File: src/rtl/cim_col_accum.sv
// -----------------------------------------------------------------------------
// cim_col_accum
//
// Column-side consumer of CIM cell outputs. One beat carries the products of
// all NUM_ROWS cells of a column. The masked products are captured, reduced
// through a registered pairwise adder tree, and accumulated over a group of
// beats. The group closes on a beat tagged acc_last, and the dot-product result
// is offered on a valid/ready output port.
//
// Optional feature (compile-time macro):
//   CIM_ACC_SAT_EN  defined   -> accumulator and final sum saturate at
//                                2^ACC_WIDTH-1 on overflow
//                   undefined -> accumulator and final sum wrap modulo
//                                2^ACC_WIDTH
//   out_ovf reports a group overflow in both builds.
//
// Ports:
//   clk            in   clock (single domain)
//   rst_n          in   asynchronous active-low reset
//   en             in   input beat enable
//   mac_result_in  in   row r product at [r*PROD_W +: PROD_W], unsigned
//   in_valid       in   per-row product valid; invalid rows contribute 0
//   acc_last       in   beat closes the current accumulation group
//   acc_clear      in   synchronous flush of pipeline and accumulator
//   in_ready       out  beat can be accepted (low while the output stalls)
//   out_data       out  group result
//   out_ovf        out  group exceeded the ACC_WIDTH range
//   out_valid      out  result valid
//   out_ready      in   downstream accepts the result
// -----------------------------------------------------------------------------
module cim_col_accum #(
    parameter int DATA_WIDTH = 9,
    parameter int NUM_ROWS   = 8,
    parameter int ACC_WIDTH  = 32
) (
    input  logic                                    clk,
    input  logic                                    rst_n,
    input  logic                                    en,
    input  logic [NUM_ROWS*2*(DATA_WIDTH-1)-1:0]    mac_result_in,
    input  logic [NUM_ROWS-1:0]                     in_valid,
    input  logic                                    acc_last,
    input  logic                                    acc_clear,
    output logic                                    in_ready,
    output logic [ACC_WIDTH-1:0]                    out_data,
    output logic                                    out_ovf,
    output logic                                    out_valid,
    input  logic                                    out_ready
);

    localparam int PROD_W = 2 * (DATA_WIDTH - 1);
    localparam int L      = $clog2(NUM_ROWS);
    localparam int TREE_W = PROD_W + L;

    typedef enum logic {
        S_IDLE,
        S_ACCUM
    } state_t;

    logic                  stall;
    logic                  beat_accept;

    // Stage 0 captures the masked row products; stage s (1..L) holds
    // NUM_ROWS>>s partial sums. Every node is kept at the full tree width,
    // which always holds the pairwise sums without truncation.
    logic [TREE_W-1:0]     row_masked [NUM_ROWS];
    logic [TREE_W-1:0]     tree_reg   [0:L][0:NUM_ROWS-1];
    logic [L:0]            vld_reg;
    logic [L:0]            last_reg;

    state_t                state_reg, state_next;
    logic [ACC_WIDTH-1:0]  acc_reg, acc_next;
    logic                  grp_ovf_reg, grp_ovf_next;
    logic [ACC_WIDTH:0]    sum_wide;
    logic [ACC_WIDTH-1:0]  sum_final;
    logic                  beat_ovf;
    logic                  res_load;
    logic                  res_ovf;

    logic [ACC_WIDTH-1:0]  out_data_reg;
    logic                  out_ovf_reg;
    logic                  out_valid_reg;

    assign stall       = out_valid_reg && !out_ready;
    assign in_ready    = !stall;
    assign beat_accept = en && in_ready && ((|in_valid) || acc_last);

    assign out_data  = out_data_reg;
    assign out_ovf   = out_ovf_reg;
    assign out_valid = out_valid_reg;

    genvar gi;
    generate
        for (gi = 0; gi < NUM_ROWS; gi++) begin : g_mask
            assign row_masked[gi] = in_valid[gi]
                ? {{L{1'b0}}, mac_result_in[gi*PROD_W +: PROD_W]}
                : '0;
        end
    endgenerate

    // Capture + adder tree. A clear only kills the valid bits; stale data in
    // the stages is harmless because nothing downstream looks at it.
    always_ff @(posedge clk or negedge rst_n) begin
        if (!rst_n) begin
            vld_reg  <= '0;
            last_reg <= '0;
            for (int s = 0; s <= L; s++) begin
                for (int n = 0; n < NUM_ROWS; n++) begin
                    tree_reg[s][n] <= '0;
                end
            end
        end else if (acc_clear) begin
            vld_reg <= '0;
        end else if (!stall) begin
            vld_reg[0]  <= beat_accept;
            last_reg[0] <= acc_last;
            for (int n = 0; n < NUM_ROWS; n++) begin
                tree_reg[0][n] <= row_masked[n];
            end
            for (int s = 1; s <= L; s++) begin
                vld_reg[s]  <= vld_reg[s-1];
                last_reg[s] <= last_reg[s-1];
                for (int n = 0; n < (NUM_ROWS >> s); n++) begin
                    tree_reg[s][n] <= tree_reg[s-1][2*n] + tree_reg[s-1][2*n+1];
                end
            end
        end
    end

    // Accumulator next-state logic. In IDLE the running sum is taken as zero,
    // so a lone last beat yields the tree sum directly.
    always_comb begin
        state_next   = state_reg;
        acc_next     = acc_reg;
        grp_ovf_next = grp_ovf_reg;
        res_load     = 1'b0;

        sum_wide = {1'b0, ((state_reg == S_ACCUM) ? acc_reg : {ACC_WIDTH{1'b0}})}
                 + {{(ACC_WIDTH + 1 - TREE_W){1'b0}}, tree_reg[L][0]};
        beat_ovf = sum_wide[ACC_WIDTH];
`ifdef CIM_ACC_SAT_EN
        sum_final = beat_ovf ? {ACC_WIDTH{1'b1}} : sum_wide[ACC_WIDTH-1:0];
`else
        sum_final = sum_wide[ACC_WIDTH-1:0];
`endif
        res_ovf = grp_ovf_reg | beat_ovf;

        if (acc_clear) begin
            state_next   = S_IDLE;
            acc_next     = '0;
            grp_ovf_next = 1'b0;
        end else if (vld_reg[L] && !stall) begin
            if (last_reg[L]) begin
                res_load     = 1'b1;
                state_next   = S_IDLE;
                acc_next     = '0;
                grp_ovf_next = 1'b0;
            end else begin
                state_next   = S_ACCUM;
                acc_next     = sum_final;
                grp_ovf_next = res_ovf;
            end
        end
    end

    always_ff @(posedge clk or negedge rst_n) begin
        if (!rst_n) begin
            state_reg   <= S_IDLE;
            acc_reg     <= '0;
            grp_ovf_reg <= 1'b0;
        end else begin
            state_reg   <= state_next;
            acc_reg     <= acc_next;
            grp_ovf_reg <= grp_ovf_next;
        end
    end

    // Output register. A completing group can only load while not stalled,
    // so a held result is never overwritten before it is taken.
    always_ff @(posedge clk or negedge rst_n) begin
        if (!rst_n) begin
            out_data_reg  <= '0;
            out_ovf_reg   <= 1'b0;
            out_valid_reg <= 1'b0;
        end else begin
            if (res_load) begin
                out_data_reg  <= sum_final;
                out_ovf_reg   <= res_ovf;
                out_valid_reg <= 1'b1;
            end else if (out_valid_reg && out_ready) begin
                out_valid_reg <= 1'b0;
            end
        end
    end

endmodule

File: config.mk
export PLATFORM = ihp-sg13g2
export DESIGN_NAME = cim_col_accum
export DESIGN_NICKNAME = d
export VERILOG_FILES = /design/src/rtl/cim_col_accum.sv
export SDC_FILE = /design/constraint.sdc
export NUM_CORES = 1
export LEC_CHECK = 0
export ABC_AREA = 0
export BUFFER_PORTS_ARGS = -buffer_cell sg13g2_buf_2
export CAP_MARGIN = 30
export CORE_UTILIZATION = 67
export CTS_BUF_LIST = sg13g2_buf_8
export CTS_CLUSTER_DIAMETER = 40
export CTS_CLUSTER_SIZE = 5
export DETAILED_ROUTE_END_ITERATION = 10
export GPL_TIMING_DRIVEN = 0
export PLACE_DENSITY = 0.9
export SYNTH_ARGS = -nofsm -noshare
export SYNTH_HDL_FRONTEND = slang
export SYNTH_SLANG_ARGS = --single-unit
File: constraint.sdc
create_clock -name clk -period 7.39 [get_ports clk]
set_input_delay 1.8475 -clock clk [delete_from_list [all_inputs] [get_ports clk]]
set_output_delay 1.8475 -clock clk [all_outputs]
set_load 0.005 [all_outputs]
==> metrics <==
syn avg cell area between 10 and 15 um2; max-fanout violation count 1; Int Power roughly 4.4 mW; antenna violations before repair 0; core area roughly 54000 um2; Final Critical Period about 4100 ps; first-pass GRT wire length around 130 mm; Hold Startpoint out_data[9]; number of global-route vias before repair 18618; Sequential cell area ~16000 um2; Clk pin slew, worst setup/hold paths 30 ps; RSZ-0062 raised after global routing no; initial core utilization around 70%; CTS tree done; boundary pin count 177; FMAX ~240 MHz; Fin. Hold Viols 0; yosys warns 1; post-synthesis net count roughly 2700; I/O Buffers ~170; WL/cell approximately 27 um; LEAKAGE 1040 nW; critical path's largest stage delay ~130 ps; max FFs per register 251; maxcap violations 0; # DRC 0; Seq/Total Area, Yosys between 40% and 50%; CP Cell Sequence buf_2 -> nor2b_1 -> buf_1 -> inv_1 -> buf_2; DR WL Metal4 7.45 mm; Post-CTS Setup Repair Bufs 0; R2R setup slack roughly 4400 ps; Root Driver buf_8; status finished with violations; WL Metal2 just over 40 mm; via count around 20000; Post-Syn Area roughly 37000 um2; Fillers roughly 2200; share of layout cells above drive strength 1 around 9.6%; library cells used by synthesis 31; pwr dens approximately 140 nW/um2; chip height 269 um; most frequent cell on the critical path buf_2; routability congestion estimate roughly 0.55; crit-path max FO 6; Final Skew about 12 ps; Period Utilization, post-route between 50% and 60%; hold path depth 2; ANT cells 0; post-DP HPWL roughly 63 mm; power share of the clock group ~28%; area of the multi-input gates 17300 um2; Clk Latency, worst-skew pair roughly 340 ps; largest family of logic cells by synthesized area simple AND/OR/NAND/NOR gates; maximum VDD drop around 0.0029 V; CTS Sinks 327; die width 269 um; Vias per Instance about 6.6; Sw Ratio 25.0%; arrival time at the worst endpoint approximately 2200 ps; Final Slew Violations 0; failing checks max-fanout violations; mux contribution to synthesized area less than 1%; DR iter-0 viols ~1900; slowest cell on the critical path buf_1; Tapcells 0; hold buffers post-CTS 0; Startpoint Class input port; post-route antenna net violation count 0; share of synthesized cell area in and, or, nand and nor gates a little under 20%; final setup vio count 0; CTS Buf Count between 90 and 100; final std cells w/o fill 3051; R2R depth 18; Slew HR 83.4%; Area growth syn-to-layout 14.3%; worst path required time roughly 5500 ps; routed wire length around 82 mm; hold path endpoint out_data[9]; r2r endpoint grp_ovf_reg; compound-cell area share of the yosys netlist roughly 16%; post-cts gate resize count 0; critical path capture point type output pin; Final #Nets around 3200; Syn Inst Count between 2000 and 3000; TritonRoute pass-1 iters 5; gr ovfl total 0; HP Class reg -> reg; Reg-to-Reg Start state_reg; gr usage total 14.4%; Synth Register Bits between 300 and 400; xor and xnor fraction of the mapped netlist area a little over a tenth; row count just over 60; CP bufs+invs 4; Metal3 routed WL between 30 and 40 mm; sw power about 1.5 mW; Comb pwr share between 20% and 30%; largest net degree at the start of global routing 17; Slew @ Worst Pin ~420 ps; # placed instances 2918; final setup TNS 0 ps; crit path kind in -> out; DIE AREA between 70000 and 80000 um2; Seq pwr share 49.4%; cell family with most CP delay buffers and inverters; CTS max path bufs 3; # H-tree levels 4
layer usage:
metal   up-vias  share of wire, %  global-route usage, %
Metal1     9655                 -                      -
Metal2     9169                50                   38.0
Metal3     1153                41                   20.6
Metal4       14               9.1                   1.11
Metal5        -             0.062                      0
how the worst max path moves through the flow:
stage / slack [ps] / depth (start not counted) / endpoint / startpoint
global route: 3250 / 5 / in_ready / out_ready
CTS: 3300 / 5 / in_ready / out_ready
detailed placement: 3200 / 12 / tree_reg[601] / out_ready
finish: 3300 / 5 / in_ready / out_ready
global placement: 1440 / 1 / out_data[2] / rst_n
floorplan: 3430 / 3 / in_ready / out_ready
worst reg2reg max path: cells and delay by family, from the launching register on:
family,cells,stage delay [ps]
AO/OA/AOI/OAI,7,980
AND/OR/NAND/NOR,4,860
buffers and inverters,7,840
flip-flops,1,170
layout make-up:
class                      instances  area share (%)
timing repair buffer             322            6.28
buffer                           340            6.09
sequential                       327            38.1
multi-input combinational       1757            41.1
clock inverter                    27           0.393
inverter                         174            2.25
clock buffer                     104            5.83
layout by cell type, fill, tap and decap left out, types with 21 or more instances in the layout:
| cell | n |
|---|---|
| buf_1 | 484 |
| o21ai_1 | 421 |
| dfrbpq_1 | 327 |
| nand2_1 | 321 |
| xnor2_1 | 197 |
| inv_1 | 191 |
| nand3_1 | 176 |
| buf_2 | 171 |
| nor2_1 | 132 |
| buf_8 | 108 |
| a21oi_1 | 98 |
| xor2_1 | 71 |
| and2_1 | 43 |
| or2_1 | 40 |
| nor3_1 | 36 |
| a221oi_1 | 36 |
| a22oi_1 | 34 |
| a21o_1 | 31 |
| nor2b_1 | 22 |
| nand2b_1 | 21 |
stage by stage:
step / area, um2 / util, % / power, mW / hold WS, ps / setup slack, ps
floorplan: 36800 / - / 3.81 / 263 / 3430
global placement: 38300 / 71.1 / 4.09 / 271 / 1440
detailed placement: 39400 / 73.2 / 4.16 / 275 / 3200
CTS: 42000 / 78.0 / 5.78 / 282 / 3300
global route: 42100 / 78.0 / 6.02 / 293 / 3250
finish: 42100 / 78.0 / 5.81 / 278 / 3300
Yosys cell counts:
cell | n | area (um2)
nor4_2 | 1 | 21.8
buf_2 | 4 | 36.3
xnor2_1 | 197 | 2860
or2_1 | 40 | 363
xor2_1 | 71 | 1030
buf_1 | 329 | 2390
a22oi_1 | 34 | 369
nor4_1 | 16 | 174
and4_1 | 5 | 72.6
or4_1 | 6 | 87.1
nor3_1 | 36 | 327
nand3b_1 | 3 | 38.1
nand4_1 | 15 | 163
and2_1 | 43 | 390
o21ai_1 | 421 | 3820
buf_8 | 4 | 94.3
or3_1 | 10 | 127
nor2_1 | 132 | 958
and3_1 | 8 | 102
a221oi_1 | 36 | 523
mux2_1 | 13 | 236
nor3_2 | 1 | 16.3
a21o_1 | 31 | 394
nand3_1 | 176 | 1600
nor2b_1 | 22 | 200
a21oi_1 | 98 | 889
buf_4 | 3 | 43.5
nand2_1 | 321 | 2330
nand2b_1 | 21 | 191
dfrbpq_1 | 327 | 16000
inv_1 | 174 | 947
logic make-up (layout without fill, tap and decap cells):
| group | Yosys count | in the layout |
|---|---|---|
| AO/OA/AOI/OAI | 620 | 620 |
| AND/OR/NAND/NOR | 856 | 856 |
| multiplexers | 13 | 13 |
| flip-flops | 327 | 327 |
| XOR/XNOR | 268 | 268 |
| buffers and inverters | 514 | 967 |
power by group through the flow:
stage | logic [mW] | registers, mW | clock network (mW)
after floorplan | 0.952 | 2.86 | 0
after global placement | 1.18 | 2.90 | 0
after detailed placement | 1.28 | 2.88 | 0
after CTS | 1.30 | 2.87 | 1.61
after global routing | 1.44 | 2.88 | 1.69
final | 1.32 | 2.87 | 1.62
Power figures use the tool's default switching activity.
